### src/rtl/chiplet_types_pkg.sv
// chiplet_types_pkg: shared flit and komma types for the chiplet link.
//   flit_meta_t    : per-packet routing metadata {vc, id, req}
//   flit_t         : metadata followed by a 56-bit payload
//   comma_header_t : payload layout of a komma (control) flit
//   ack_flit()     : builds the ACK komma flit that answers a packet header
package chiplet_types_pkg;

    typedef struct packed {
        logic       vc;
        logic [5:0] id;
        logic       req;
    } flit_meta_t;

    typedef struct packed {
        flit_meta_t  meta;
        logic [55:0] payload;
    } flit_t;

    typedef struct packed {
        logic [1:0]  format;
        logic [2:0]  comma_sel;
        logic [50:0] rsvd;
    } comma_header_t;

    localparam logic [1:0] KOMMA_PACKET = 2'd3;
    localparam logic [2:0] ACK_SEL      = 3'd1;

    function automatic flit_t ack_flit(input flit_meta_t m);
        comma_header_t c;
        c           = '0;
        c.format    = KOMMA_PACKET;
        c.comma_sel = ACK_SEL;
        ack_flit.meta    = m;
        ack_flit.payload = c;
    endfunction

endpackage

### src/rtl/sync_fifo.sv
// sync_fifo: small synchronous FIFO used as the pending-ACK header queue.
//   CLK, nRST      : clock, async active-low reset
//   push / wdata   : enqueue (ignored when full)
//   pop            : dequeue head (ignored when empty)
//   rdata          : current head
//   empty / full   : registered occupancy flags
module sync_fifo #(
    parameter int W     = 8,
    parameter int DEPTH = 4
) (
    input  logic         CLK,
    input  logic         nRST,
    input  logic         push,
    input  logic [W-1:0] wdata,
    input  logic         pop,
    output logic [W-1:0] rdata,
    output logic         empty,
    output logic         full
);
    localparam int AW = DEPTH > 1 ? $clog2(DEPTH) : 1;
    localparam logic [AW:0] FULL_CNT = (AW+1)'(DEPTH);

    logic [W-1:0]  mem [DEPTH];
    logic [AW-1:0] wp_q, rp_q;
    logic [AW:0]   cnt_q;
    logic          do_push, do_pop;

    assign do_push = push & ~full;
    assign do_pop  = pop & ~empty;
    assign empty   = cnt_q == '0;
    assign full    = cnt_q == FULL_CNT;
    assign rdata   = mem[rp_q];

    always_ff @(posedge CLK or negedge nRST) begin
        if (!nRST) begin
            wp_q  <= '0;
            rp_q  <= '0;
            cnt_q <= '0;
        end else begin
            if (do_push) wp_q <= wp_q == AW'(DEPTH-1) ? '0 : wp_q + 1'b1;
            if (do_pop) rp_q <= rp_q == AW'(DEPTH-1) ? '0 : rp_q + 1'b1;
            cnt_q <= cnt_q + {{AW{1'b0}}, do_push} - {{AW{1'b0}}, do_pop};
        end
    end

    always_ff @(posedge CLK) begin
        if (do_push) mem[wp_q] <= wdata;
    end

endmodule

### src/rtl/link_responder.sv
// link_responder: buffers received flits per packet, commits good packets to
// the consumer, drops bad ones, and answers each good packet with an ACK flit.
//   CLK, nRST                         : clock, async active-low reset
//   flit_rx/done_rx/packet_done_rx    : rx flit stream, last-flit marker
//   crc_corr_rx/err_rx                : packet CRC status, link error
//   out_flit/out_valid/out_ready      : committed flits to the consumer
//   flit_tx/start_tx/get_data         : ACK komma flit handshake to tx path
//   grtcred_tx                        : per-VC credit return, one per pop
//   drop_cnt                          : saturating count of dropped packets
module link_responder
    import chiplet_types_pkg::*;
#(
    parameter int FLIT_W = 64,
    parameter int DEPTH  = 8,
    parameter int HDRQ   = 4
) (
    input  logic              CLK,
    input  logic              nRST,
    input  logic [FLIT_W-1:0] flit_rx,
    input  logic              done_rx,
    input  logic              packet_done_rx,
    input  logic              crc_corr_rx,
    input  logic              err_rx,
    output logic [FLIT_W-1:0] out_flit,
    output logic              out_valid,
    input  logic              out_ready,
    output logic [FLIT_W-1:0] flit_tx,
    output logic              start_tx,
    input  logic              get_data,
    output logic [1:0]        grtcred_tx,
    output logic [15:0]       drop_cnt
);
    localparam int AW = $clog2(DEPTH);
    localparam logic [AW:0] FULL_OCC = (AW+1)'(DEPTH);

    typedef enum logic [1:0] {IDLE, REQ, WAIT} tx_state_t;

    flit_t      mem [DEPTH];
    logic [AW:0] wr_ptr_q, wr_ptr_d, commit_ptr_q, commit_ptr_d, rd_ptr_q, rd_ptr_d;
    logic       bad_q, bad_d, hdr_v_q, hdr_v_d;
    flit_meta_t hdr_q, hdr_d, first_meta, hq_head;
    logic [15:0] drop_q, drop_d;
    logic [1:0] cred_q, cred_d;
    tx_state_t  st_q;
    logic       start_q;
    flit_t      ftx_q, rx_f, rd_f;
    logic       full, wr_en, pkt_end, good, pop, hq_pop, hq_empty, hq_full;

    assign rx_f       = flit_t'(flit_rx[$bits(flit_t)-1:0]);
    assign rd_f       = mem[rd_ptr_q[AW-1:0]];
    // Occupancy includes uncommitted flits; a same-cycle pop does not free room.
    assign full       = (wr_ptr_q - rd_ptr_q) == FULL_OCC;
    assign wr_en      = done_rx & ~full;
    assign pkt_end    = done_rx & packet_done_rx;
    // A single-flit packet carries its header in the current flit.
    assign first_meta = hdr_v_q ? hdr_q : rx_f.meta;
    assign good       = pkt_end & crc_corr_rx & ~bad_q & ~full & ~err_rx & ~hq_full;
    assign out_valid  = rd_ptr_q != commit_ptr_q;
    assign pop        = out_valid & out_ready;
    assign hq_pop     = (st_q == WAIT) & get_data;
    assign out_flit   = FLIT_W'(rd_f);
    assign flit_tx    = FLIT_W'(ftx_q);
    assign start_tx   = start_q;
    assign grtcred_tx = cred_q;
    assign drop_cnt   = drop_q;

    always_comb begin
        wr_ptr_d     = pkt_end ? (good ? wr_ptr_q + 1'b1 : commit_ptr_q) : (wr_en ? wr_ptr_q + 1'b1 : wr_ptr_q);
        commit_ptr_d = good ? wr_ptr_q + 1'b1 : commit_ptr_q;
        rd_ptr_d     = pop ? rd_ptr_q + 1'b1 : rd_ptr_q;
        bad_d        = pkt_end ? 1'b0 : bad_q | (done_rx & full) | (err_rx & (hdr_v_q | done_rx));
        hdr_v_d      = pkt_end ? 1'b0 : hdr_v_q | done_rx;
        hdr_d        = first_meta;
        drop_d       = (pkt_end & ~good & ~&drop_q) ? drop_q + 1'b1 : drop_q;
        cred_d       = pop ? 2'b01 << rd_f.meta.vc : 2'b00;
    end

    always_ff @(posedge CLK or negedge nRST) begin
        if (!nRST) begin
            wr_ptr_q     <= '0;
            commit_ptr_q <= '0;
            rd_ptr_q     <= '0;
            bad_q        <= 1'b0;
            hdr_v_q      <= 1'b0;
            hdr_q        <= '0;
            drop_q       <= '0;
            cred_q       <= '0;
        end else begin
            wr_ptr_q     <= wr_ptr_d;
            commit_ptr_q <= commit_ptr_d;
            rd_ptr_q     <= rd_ptr_d;
            bad_q        <= bad_d;
            hdr_v_q      <= hdr_v_d;
            hdr_q        <= hdr_d;
            drop_q       <= drop_d;
            cred_q       <= cred_d;
        end
    end

    always_ff @(posedge CLK) begin
        if (wr_en) mem[wr_ptr_q[AW-1:0]] <= rx_f;
    end

    sync_fifo #(.W($bits(flit_meta_t)), .DEPTH(HDRQ)) u_hdrq (
        .CLK  (CLK),
        .nRST (nRST),
        .push (good),
        .wdata(first_meta),
        .pop  (hq_pop),
        .rdata(hq_head),
        .empty(hq_empty),
        .full (hq_full)
    );

    // flit_tx is captured on entry to REQ and held through WAIT.
    always_ff @(posedge CLK or negedge nRST) begin
        if (!nRST) begin
            st_q    <= IDLE;
            start_q <= 1'b0;
            ftx_q   <= '0;
        end else begin
            start_q <= 1'b0;
            case (st_q)
                IDLE: if (!hq_empty) begin
                    st_q    <= REQ;
                    start_q <= 1'b1;
                    ftx_q   <= ack_flit(hq_head);
                end
                REQ:  st_q <= WAIT;
                WAIT: if (get_data) st_q <= IDLE;
                default: st_q <= IDLE;
            endcase
        end
    end

endmodule

### config.mk
export PLATFORM = ihp-sg13g2
export DESIGN_NAME = link_responder
export DESIGN_NICKNAME = d
export VERILOG_FILES = /design/src/rtl/chiplet_types_pkg.sv /design/src/rtl/sync_fifo.sv /design/src/rtl/link_responder.sv
export SDC_FILE = /design/constraint.sdc
export NUM_CORES = 1
export LEC_CHECK = 0
export BUFFER_PORTS_ARGS = -buffer_cell sg13g2_buf_2
export CORE_MARGIN = 22
export CORE_UTILIZATION = 54
export CTS_CLUSTER_SIZE = 8
export DETAILED_ROUTE_END_ITERATION = 6
export PLACE_DENSITY = 0.85
export SLEW_MARGIN = 25
export SYNTH_ARGS = -nofsm -noshare
export SYNTH_HDL_FRONTEND = slang
export SYNTH_SLANG_ARGS = --single-unit
### constraint.sdc
create_clock -name CLK -period 1.5 [get_ports CLK]
set_clock_uncertainty 0.2 [all_clocks]
set_input_delay 0.075 -clock CLK [delete_from_list [all_inputs] [get_ports CLK]]
set_output_delay 0.075 -clock CLK [all_outputs]
set_load 0.02 [all_outputs]
======== After elaboration in Yosys (flattened, before gate mapping) ========
Memories as Yosys holds them, arrays and structs flattened. A register that Yosys moved wholly into a read port is not among the register bits.
Index checks and enable logic that the tools add are counted.
word-level totals
  bits in registers ....................... 51
  RAM bits ................................ 544
  logic and storage cells ................. 86
  memories kept ........................... 2
memory list
  name        depth  width  rd ports  clocked after Yosys merged registers in  write ports  RTL line              RTL
  mem         8      64     1         0                                        1            link_responder.sv:38  flit_t mem [DEPTH];
  u_hdrq.mem  4      8      1         1                                        1            sync_fifo.sv:23       logic [W-1:0] mem [DEPTH];
cells by class
  $add $sub $neg .......................... 8
  eq/ne operators ......................... 9
  shift-type cells ........................ 1
  mux-type cells .......................... 18
  bitwise gates (word level) .............. 24
  reduce and logical (&&, ||, !) cells .... 8
operators with widths
  cell                                                  count
  adder 16 x 1 -> 16 bit (second input constant)        1
  AND reduction 16 bit                                  1
  bitwise AND 1 bit                                     15
  2-to-1 mux 4 bit                                      3
  2-to-1 mux 2 bit                                      5
  adder 4 x 1 -> 4 bit (second input constant)          2
  2-to-1 mux 1 bit                                      8
  2-to-1 mux 8 bit                                      1
  equality test 2 bit (second input constant)           3
  inverter 1 bit                                        6
  one-hot mux 2 bit (3 select lines)                    1
  adder 2 x 1 -> 2 bit (second input constant)          2
  equality test 4 bit (second input constant)           1
  != test 2 bit (second input constant)                 2
  != test 4 bit                                         1
  AND reduction 2 bit                                   2
  subtractor 4 bit                                      1
  adder 3 x 1 -> 3 bit                                  1
  equality test 3 bit (second input constant)           1
  zero test 3 bit                                       1
  bitwise OR 1 bit                                      3
  subtractor 3 x 1 -> 3 bit                             1
  equality test 2 x 1 -> 1 bit (second input constant)  1
  zero test 1 bit                                       2
  3 further kinds                                       3

======== Logic depth before layout (Yosys ltp) ========
Gate-level depths: netlist (run 1).
  depth in word-level cells ............... 9
  gate-level depth with buffers ........... 10

======== Modules after synthesis ========
From an unflattened synthesis (run 1), not the netlist that was laid out.
unflattened totals
  cell total of the unflattened synthesis .. 1780
  area total of the unflattened synthesis .. 50547.2 um2
by module, submodules not included
  module          instances  cells each  area each (um2)  seq. area each (um2)
  link_responder  1          1654        47261.3          27629.7
  sync_fifo       1          126         3285.9           1910.6

======== Least setup slack after synthesis (run 1) ========
OpenSTA, ideal clock, no wires.
  path type ............................... reg2reg
  start point ............................. register wr_ptr_q[3]
  end point ............................... register drop_q[13] (netlist: drop_cnt[13])
  arrival ................................. 1224 ps
  data required time ...................... 1178 ps
  setup slack ............................. -46 ps
  stages on the path, launching flop included .. 11
  clock period less this slack ............ 1546 ps
  path through ............................ dfrbpq_1 buf_8 xor2_1 and4_1 buf_4 or3_1 buf_2 nand2_2 buf_4 nor4_2 mux2_1
on the way
  cells in the longest elaborated chain, start to end .. 9
RTL lines
  element                         RTL line              RTL
  from (decl)                     link_responder.sv:39  logic [AW:0] wr_ptr_q, wr_ptr_d, commit_ptr_q, commit_ptr_d, rd_ptr_q, rd_ptr_d;
  from (signal assigned)          link_responder.sv:89  wr_ptr_q <= wr_ptr_d;
  subtractor 4 bit                link_responder.sv:52  assign full = (wr_ptr_q - rd_ptr_q) == FULL_OCC;
  equality test 4 bit             link_responder.sv:52
  inverter 1 bit                  link_responder.sv:57  assign good = pkt_end & crc_corr_rx & ~bad_q & ~full & ~err_rx & ~hq_full;
  bitwise AND 1 bit (3 in a row)  link_responder.sv:57
  inverter 1 bit                  link_responder.sv:74  drop_d = (pkt_end & ~good & ~&drop_q) ? drop_q + 1'b1 : drop_q;
  bitwise AND 1 bit (2 in a row)  link_responder.sv:74
  to (signal assigned)            link_responder.sv:95  drop_q <= drop_d;
  to (decl)                       link_responder.sv:42  logic [15:0] drop_q, drop_d;
No other way between the ends.
A chain may end at the register's enable or synchronous reset.

======== Worst setup path in the final report (run 1) ========
  start point ............................. register rd_ptr_q[0]
  end point ............................... memory mem[6][34] (netlist bit)
on the way
  cells in the longest elaborated chain, start to end .. 6
RTL lines
  element                                 RTL line               RTL
  from (decl)                             link_responder.sv:39
  from (signal assigned)                  link_responder.sv:91   rd_ptr_q <= rd_ptr_d;
  subtractor 4 bit                        link_responder.sv:52
  equality test 4 bit                     link_responder.sv:52
  inverter 1 bit                          link_responder.sv:53   assign wr_en = done_rx & ~full;
  bitwise AND 1 bit                       link_responder.sv:53
  2-to-1 mux 1 bit                        link_responder.sv:101  if (wr_en) mem[wr_ptr_q[AW-1:0]] <= rx_f;
  2-to-1 mux 1 bit (not written as such)  link_responder.sv:101
  to (decl)                               link_responder.sv:38
No other way between the ends.

==> results.tsv, run 1 <==
metric	value	unit
status	complete, but fails checks	
failed_checks	fanout limit, setup timing	
die_area	123000	um^2
busiest_layer	Metal2	
post-place-ws	-0.198	ns
fin_crit_sh	113	%
synth_comb_area_leader	multiplexers	
pin_count	220	
wl_per_cell	37.0	um
cts_num_sinks	603	
crit_path_max_incr_delay	0.19	ns
cp_slowest_cell	dfrbpq_2	
gr-total-overflow	0	
avgSynthCellArea	28.3	um^2
path_cells	buf_1, xnor2_1, nand4_1, buf_1, nand3_1, buf_4, buf_8, nor2_2, buf_8, buf_16, mux2_1	
core	92600	um^2
r2r_slack	-0.19	ns
yosys.area_share.simple	1.97	%
critPathMaxFanout	8	
fin_util	73.4	%
place.gp.congestion	0.515	
grt_pass1_vias	18600	
fin_crit	1.69	ns
crit_arrival	1.70	ns
cts_max_level	4	
grt_util_all_layers	10.4	%
fin_area	68000	um^2
crit-reg2reg-capture	mem[6][34]$_DFFE_PP_	
drtPass1Iterations	5	
areaGrowthSynthToFinish	33.9	%
start_util	54.8	%
cts_tree	done	
grt_max_degree	17	
drv_fanout	1	
grt_pass1_wl	148	mm
port-buffer-count	166	
cts_buffers	93	
drt-total-wl	103	mm
synth.distinct_cells	37	
seq_area_frac_synth	58.2	%
p_leak	2320	nW
num_vias	17200	
reg2reg_depth	11	
hp-start	drop_cnt[15]$_DFFE_PN0P_	
hpwl	66.5	mm
drc	0	
ant_nets	0	
worst_slack	-0.194	ns
n_tap_cell	0	
hp-class	register to register	
mostFrequentLayoutCells	608 x mux2_1, 600 x dfrbpq_1, 544 x tiehi, 207 x buf_16, 164 x buf_2	
fin_nets	2861	
synth_area	50800	um^2
hold_violations	0	
fmax	590	MHz
clock_path_buffers	3	
crit_family	buffers and inverters	
diodes	0	
drtIter0Drc	928	
peakVddDrop	18600	uV
gr-usage-metal4	0.207	%
drive_gt1_share	20.1	%
final_max_slew_viol_count	0	
num_rows	80	
reg2reg_from	rd_ptr_q[0]$_DFFE_PN0P_	
synth_mux_area_share	32.8	%
die_w	351	um
holdPathEnd	drop_cnt[15]$_DFFE_PN0P_	
tightest_slew	0.328	ns
setup_violations	618	
ys_seq_elements	603	
synth-xor-area-share	0.943	%
maxCapViolCount	0	
die_height	351	um
synthesis.instances	1796	
avgViaCountPerCell	6.15	
powerDensity	1130	nW/um^2
clockRootBuffer	buf_16	
clk_latency	0.35	ns
yosysWarnings	1	
antenna_found_initial	0	
holdPathStages	1	
clkTransAtPathRegs	0.03	ns
start_kind	register	
maxSlewHeadroom	86.9	%
totalPowerFinal	0.0770	W
fillCellCount	3114	
crit_buf_inv	6	
layout_commonest_cell	mux2_1	
critPathCaptureType	register	
synth_compound_area_share	0.464	%
grt_setup_unrepaired	yes	
use_metal3	15.3	%
criticalPathCategory	register to register	
dpl_cell_area	57300	um^2
cp.required	1.50	ns
use_metal2	27.2	%
==> stage by stage <==
step | setup TNS (ns) | instances | hold slack [ns]
after floorplan | -0.0434 | 2391 | -0.0280
after global placement | -10.90 | 2547 | 0.0615
after detailed placement | -24.32 | 2547 | 0.0618
after CTS | -38.72 | 2766 | 0.0805
after global routing | -151.59 | 2792 | 0.0775
final | -65.62 | 2792 | 0.107
==> layer usage <==
metal	wire length [um]	share of wire (%)
Metal5	36	0.035
Metal4	2740	2.6
Metal3	40600	39
Metal2	60100	58
==> state kept, by name (all words and copies together) (netlist names) <==
signal / cells
st_q: 2
commit_ptr_q: 4
wr_ptr_q: 4
flit_tx: 9
grtcred_tx: 2
drop_cnt: 16
u_hdrq.wp_q: 2
hdr_q: 8
hdr_v_q: 1
mem: 512
rd_ptr_q: 4
u_hdrq.cnt_q: 3
start_tx: 1
u_hdrq.mem: 32
bad_q: 1
u_hdrq.rp_q: 2
==> cells by family (layout without fill, tap and decap cells) <==
| family | Yosys count | count (layout) |
|---|---|---|
| muxes | 767 | 767 |
| AOI/OAI and AO/OA | 23 | 23 |
| and+or+nand+nor | 100 | 100 |
| other | 2 | 597 |
| xor gates and xnor gates | 33 | 33 |
| DFF | 603 | 603 |
| buffers and inverters | 268 | 669 |
==> area by class of cell <==
| cell class | count | area, um^2 | area share [%] |
|---|---|---|---|
| tie | 597 | 4330 | 6.37 |
| sequential | 603 | 29500 | 43.5 |
| multi-input combinational | 923 | 18500 | 27.2 |
| timing repair buffer | 556 | 11100 | 16.4 |
| inverter | 15 | 81.6 | 0.120 |
| clock buffer | 98 | 4450 | 6.54 |
==> Yosys cell counts, drive strengths merged <==
cell type / count / area share (%)
tielo: 1 / 0.014
mux4: 136 / 10
nand2: 21 / 0.31
inv: 15 / 0.16
a21o: 4 / 0.10
a221oi: 1 / 0.029
a21oi: 6 / 0.11
and2: 7 / 0.13
nor3: 11 / 0.28
nor2b: 2 / 0.043
or2: 4 / 0.071
nand3b: 5 / 0.13
dfrbpq: 603 / 58
buf: 253 / 5.5
xor2: 10 / 0.29
nand4: 4 / 0.086
nor2: 22 / 0.31
nand3: 7 / 0.13
or4: 1 / 0.029
nor4: 4 / 0.17
o21ai: 8 / 0.14
xnor2: 23 / 0.66
and3: 3 / 0.075
tiehi: 1 / 0.014
a22oi: 4 / 0.085
and4: 2 / 0.057
or3: 2 / 0.050
nand2b: 5 / 0.10
mux2: 631 / 23
==> power breakdown <==
part / total [W] / switching [W] / internal, W
clock network: 0.0143 / 0.00485 / 0.00948
logic: 0.0275 / 0.00995 / 0.0176
registers: 0.0351 / 0.00302 / 0.0321
==> repair_timing <==
item | in CTS | in global routing
hold endpoints to repair | 588 | 0
gates resized for setup | 292 | 128
setup buffers | 49 | 33
hold buffers | 72 | 0
pin swaps | 16 | 19
endpoints found under the setup margin | 558 | 630
==> worst max path at each step <==
stage	start	to	cells past startpoint
floorplan	wr_ptr_q[1]$_DFFE_PN0P_	drop_cnt[13]$_DFFE_PN0P_	10
detailed placement	wr_ptr_q[3]$_DFFE_PN0P_	mem[0][45]$_DFFE_PP_	7
global placement	wr_ptr_q[3]$_DFFE_PN0P_	mem[0][0]$_DFFE_PP_	7
global route	rd_ptr_q[0]$_DFFE_PN0P_	out_flit[8]	7
CTS	rd_ptr_q[0]$_DFFE_PN0P_	out_flit[8]	7
finish	rd_ptr_q[0]$_DFFE_PN0P_	mem[6][34]$_DFFE_PP_	11
Note: power is estimated with default switching activity, not from simulation.
==> run 2, diff against run 1 <==
- CORE_UTILIZATION: 54 -> 55
- CTS_BUF_LIST: default -> sg13g2_buf_4
- PLACE_DENSITY: 0.85 -> 0.86
==> run 2 against run 1 <==
Effect of this change:
- the run still ends with fanout limit, setup timing unresolved
- power decreased by 9.8%
- cell count increased by 5.1%
- first-iteration DRC count decreased by 7.9%
- non-clock buffer count increased by 55
- largest power group unchanged
- sequential power about the same
- via count increased by 1.5%
==> results.tsv, run 2 (synthesis results as in run 1) <==
metric	value	unit	change
drtPass1Iterations	5		unchanged
final_max_slew_viol_count	0		unchanged
maxSlewHeadroom	90.0	%	+3.1 points
fin_crit_sh	125	%	+12 points
critPathMaxFanout	7		-1
dpl_cell_area	57100	um^2	-0.33%
drive_gt1_share	20.3	%	+0.18 points
status	complete, but fails checks		
fin_crit	1.88	ns	+0.181 ns
wl_per_cell	34.6	um	-6.5%
crit_arrival	1.60	ns	-0.10 ns
cp-startpoint	rd_ptr_q[0]$_DFFE_PN0P_		
largest_register_ffs	512		unchanged
fin_nets	2944		+2.9%
clockRootBuffer	buf_4		
wl_metal4	1.99	mm	-27%
clkTransAtPathRegs	0.06	ns	+0.03 ns
die_height	348	um	-0.80%
grt_pass1_vias	18600		+0.17%
cts_num_sinks	603		unchanged
cts_max_level	4		unchanged
cp_slowest_cell	mux4_1		
diodes	0		unchanged
tightest_slew	0.251	ns	-0.0766 ns
mostFrequentLayoutCells	609 x mux2_1, 600 x dfrbpq_1, 544 x tiehi, 157 x buf_2, 146 x buf_4		
setup_violations	639		+3.4%
die_area	121000	um^2	-1.6%
critPathCaptureType	output port		
powerDensity	1050	nW/um^2	-7.6%
criticalPathCategory	register to output port		
top_register	mem		
r2r_slack	-0.38	ns	-0.18 ns
num_vias	17400		+1.5%
start_kind	register		
metal3_length	40.5	mm	about the same
drt-total-wl	102	mm	-1.7%
cts_tree	done		
clock_path_buffers	3		unchanged
crit_path_max_incr_delay	0.27	ns	+0.08 ns
crit_path_end	out_flit[29]		
num_rows	80		unchanged
place.gp.congestion	0.536		+4.1%
cts_buffers	121		+30%
antenna_found_initial	0		unchanged
fin_area	66300	um^2	-2.4%
crit-reg2reg-capture	drop_cnt[13]$_DFFE_PN0P_		
worst_slack	-0.376	ns	-0.181 ns
avgViaCountPerCell	5.94		-3.4%
drv_fanout	1		unchanged
layout_commonest_cell	mux2_1		
grt_pass1_wl	144	mm	-2.8%
hp-start	out_ready		
fin_util	72.3	%	-1.1 points
maxCapViolCount	0		unchanged
n_tap_cell	0		unchanged
fin_tns_setup	-142.85	ns	-77.23 ns
core	91700	um^2	-0.94%
gr-total-overflow	0		unchanged
hold_violations	0		unchanged
wl_metal2	59.1	mm	-1.7%
reg2reg_depth	11		unchanged
post-place-ws	-0.310	ns	-0.112 ns
port-buffer-count	166		unchanged
areaGrowthSynthToFinish	30.6	%	
grt_setup_unrepaired	yes		
grt_max_degree	17		unchanged
die_w	348	um	-0.80%
path_cells	buf_8, buf_16, buf_4, mux4_1, mux2_1, buf_2		
grt_util_all_layers	10.1	%	-0.30 points
hpwl	66.2	mm	-0.45%
fmax	533	MHz	-9.7%
start_util	55.3	%	+0.52 points
clk_latency	0.54	ns	+0.19 ns
hp-class	input pin to register		
p_leak	2290	nW	-1.4%
failed_checks	fanout limit, setup timing		
ant_nets	0		unchanged
pin_count	220		unchanged
drtIter0Drc	855		-7.9%
drc	0		unchanged
reg2reg_from	rd_ptr_q[0]$_DFFE_PN0P_		
cp.required	1.22	ns	-0.28 ns
peakVddDrop	18200	uV	-2.2%
==> run 2: worst min-delay path by stage <==
stage          cells after the start                       to
2_1_floorplan                      0          bad_q$_DFF_PN0_
3_3_place_gp                       2        hdr_v_q$_DFF_PN0_
3_5_place_dp                       2        hdr_v_q$_DFF_PN0_
4_1_cts                            6          bad_q$_DFF_PN0_
5_1_grt                            4  rd_ptr_q[1]$_DFFE_PN0P_
6_report                           4  rd_ptr_q[1]$_DFFE_PN0P_
==> run 2: routing by layer <==
metal | track usage [%] | vias to the layer above | share of wire (%)
Metal5 | 0 | - | 0.0030
Metal1 | - | 8707 | -
Metal2 | 26.0 | 8414 | 58
Metal3 | 15.3 | 305 | 40
Metal4 | 0.0384 | 2 | 2.0
==> run 2: stage by stage <==
step	total power (W)	std cells	hold WS [ns]
CTS	0.0666	2890	0.00577
global placement	0.0552	2540	0.0586
detailed placement	0.0561	2540	0.0633
finish	0.0694	2935	0.0449
floorplan	0.0498	2391	-0.0280
global route	0.0719	2935	-0.0191
==> run 2: power by group <==
part,switching [W],internal [W],total (W)
Clock,0.00402,0.00330,0.00732
Sequential,0.00299,0.0320,0.0350
Combinational,0.00970,0.0174,0.0271
==> run 2: area by class of cell <==
cell class              count  area (um^2)
tie cells                 597         4330
multi-input cells         923        18400
clock inverters            57          357
repair buffers            611        11700
fillers                  3214        25400
clock buffers             129         1870
inverters                  15         81.6
flip-flops and latches    603        29500
==> run 2: critical path, delay by kind of cell, from the launching register on <==
kind / cells / cell delay, ns
mux: 2 / 0.43
flops: 1 / 0.20
buf+inv: 4 / 0.41
==> run 2: what timing repair did <==
| action | in CTS | in global routing |
|---|---|---|
| endpoints found under the setup margin | 630 | 639 |
| endpoints found under the hold margin | 651 | 4 |
| setup buffers | 27 | 48 |
| hold buffers | 139 | 2 |
| gates resized for setup | 240 | 157 |
| pin swaps | 5 | 12 |
==> run 3, diff against run 2 <==
- CORE_UTILIZATION: 55 -> 40
- MAX_ROUTING_LAYER: default -> Metal4
- PLACE_DENSITY: 0.86 -> 0.67
==> run 3 against run 2 <==
Effect of this change:
- the run still ends with fanout limit, setup timing unresolved
- via count shrank 5.3%
- clock power about the same
- utilization fell by 18 points
- setup slack better by 0.024 ns
- global-route usage grew 0.74 points
- largest power group unchanged
==> results.tsv, run 3 (synthesis results as in run 1) <==
metric	value	unit	change
status	complete, but fails checks		
failed_checks	fanout limit, setup timing		
areaGrowthSynthToFinish	34.1	%	
stdcell_count	2970		+1.2%
start_kind	register		
clk_latency	0.55	ns	about the same
core	127000	um^2	+38%
wl_per_cell	33.0	um	-4.6%
cts_tree	done		
holdPathStages	4		unchanged
crit-reg2reg-capture	mem[2][41]$_DFFE_PP_		
post-place-ws	-0.432	ns	-0.123 ns
cts_num_sinks	603		unchanged
pin_count	220		unchanged
path_cells	buf_8, buf_2, buf_8, buf_16, mux4_1, mux2_2, buf_8		
antenna_found_initial	1		+1
mostFrequentLayoutCells	606 x mux2_1, 601 x dfrbpq_1, 544 x tiehi, 148 x buf_2		
fmax	540	MHz	+1.3%
maxCapViolCount	0		unchanged
fin_area	68100	um^2	+2.7%
drc	0		unchanged
reg2reg_from	rd_ptr_q[0]$_DFFE_PN0P_		
grt_max_degree	17		unchanged
critPathMaxFanout	7		unchanged
fin_crit_sh	123	%	-1.6 points
cts_buffers	127		+5.0%
die_area	160000	um^2	+32%
layout_commonest_cell	mux2_1		
setup_violations	643		+0.63%
port-buffer-count	166		unchanged
tightest_slew	0.250	ns	-0.00118 ns
holdWs	0.0859	ns	+0.0410 ns
r2r_slack	-0.34	ns	+0.04 ns
avgViaCountPerCell	5.56		-6.4%
hp-start	flit_rx[60]		
worst_slack	-0.351	ns	+0.0243 ns
die_height	400	um	+15%
p_leak	4310	nW	+88%
drtIter0Drc	572		-33%
drive_gt1_share	21.5	%	+1.2 points
cp.required	1.22	ns	about the same
maxSlewHeadroom	90.0	%	about the same
powerDensity	1030	nW/um^2	-1.1%
fin_nets	2977		+1.1%
cts_max_level	4		unchanged
drtPass1Iterations	6		+1
die_w	400	um	+15%
grt_pass1_wl	146	mm	+1.7%
fin_crit	1.85	ns	-0.0243 ns
top_register	mem		
hold_violations	0		unchanged
crit_top_cell	buf_8		
final_max_slew_viol_count	0		unchanged
fillCellCount	6246		+94%
start_util	40.1	%	-15 points
grt_setup_unrepaired	yes		
critPathCaptureType	output port		
cp_slowest_cell	mux4_1		
dpl_cell_area	57200	um^2	+0.13%
peakVddDrop	16500	uV	-9.4%
clockRootBuffer	buf_4		
drt-total-wl	98.0	mm	-3.5%
reg2reg_depth	12		+1
totalPowerFinal	0.0705	W	+1.5%
hp-class	input pin to register		
crit_path_max_incr_delay	0.22	ns	-0.05 ns
place.gp.congestion	0.639		+19%
grt_util_all_layers	10.8	%	+0.74 points
gr-total-overflow	0		unchanged
clock_path_buffers	3		unchanged
n_tap_cell	0		unchanged
ant_nets	0		unchanged
largest_register_ffs	512		unchanged
dp_cells	2546		+0.24%
criticalPathCategory	register to output port		
num_vias	16500		-5.3%
holdPathEnd	mem[3][60]$_DFFE_PP_		
grt_pass1_vias	19000		+1.7%
num_rows	94		+18%
hpwl	69.3	mm	+4.8%
crit_arrival	1.58	ns	-0.02 ns
drv_fanout	1		unchanged
clkTransAtPathRegs	0.05	ns	about the same
==> run 3: changes by cell type in the layout (fill, tap and decap cells not counted), moves of 2 or more <==
cell	change
inv_4	-2
buf_8	+3
buf_2	-9
nand2_1	-4
mux2_2	+3
inv_1	+6
buf_16	+37
inv_2	+3
dlygate4sd3_1	+6
nand2_2	+4
buf_1	-11
mux2_1	-3
==> run 3: cell type report <==
cell class                 count  area [um^2]  area share [%]
sequential                   603        29500            43.4
multi-input combinational    923        18500            27.1
timing repair buffer         638        13400            19.7
tie                          597         4330            6.36
clock buffer                 129         1870            2.75
clock inverter                64          390           0.573
inverter                      15         81.6           0.120
antenna                        1         5.44         0.00799
==> run 3: where the power goes <==
group / internal (W) / switching, W / total [W]
clock: 0.00331 / 0.00402 / 0.00733
sequential: 0.0320 / 0.00269 / 0.0347
combinational: 0.0188 / 0.00965 / 0.0285
==> run 3: worst max-delay path by stage <==
stage                                        from  depth (start not counted)  slack [ns]                  endpoint
after global routing      rd_ptr_q[0]$_DFFE_PN0P_                          7       -0.55               out_flit[2]
after CTS                 rd_ptr_q[0]$_DFFE_PN0P_                          7       -0.45              out_flit[43]
final                     rd_ptr_q[0]$_DFFE_PN0P_                          7       -0.35              out_flit[61]
after detailed placement  wr_ptr_q[3]$_DFFE_PN0P_                          9       -0.43       mem[5][4]$_DFFE_PP_
after floorplan           wr_ptr_q[1]$_DFFE_PN0P_                         10       -0.04  drop_cnt[13]$_DFFE_PN0P_
after global placement    wr_ptr_q[2]$_DFFE_PN0P_                          6       -0.25      mem[7][53]$_DFFE_PP_
==> run 3: repair_timing <==
| item | 4_1_cts | 5_1_grt |
|---|---|---|
| hold buffers | 142 | 5 |
| setup buffers | 49 | 42 |
| cloned | 0 | 0 |
| pin swaps | 19 | 25 |
| resized for setup | 353 | 160 |
| hold endpoints to repair | 651 | 21 |
| setup endpoints to repair | 573 | 645 |
==> run 3: critical path: cells and delay by family, from the launching register on <==
kind,cells,cell delay (ns)
flops,1,0.20
buf+inv,5,0.43
mux,2,0.40
==> run 3: routing by layer <==
layer   wire (um)  vias up  GRT usage (%)
Metal5          0        -              -
Metal4        685        0         0.0474
Metal3      43400       88           12.9
Metal2      53900     7660           19.0
Metal1          -     8763              -
==> run 3: stage by stage <==
step / util, % / setup TNS (ns)
finish: 53.8 / -163.28
floorplan: - / -0.0434
global placement: 45.2 / -40.88
global route: 53.8 / -229.94
CTS: 52.1 / -90.49
detailed placement: 45.2 / -51.58
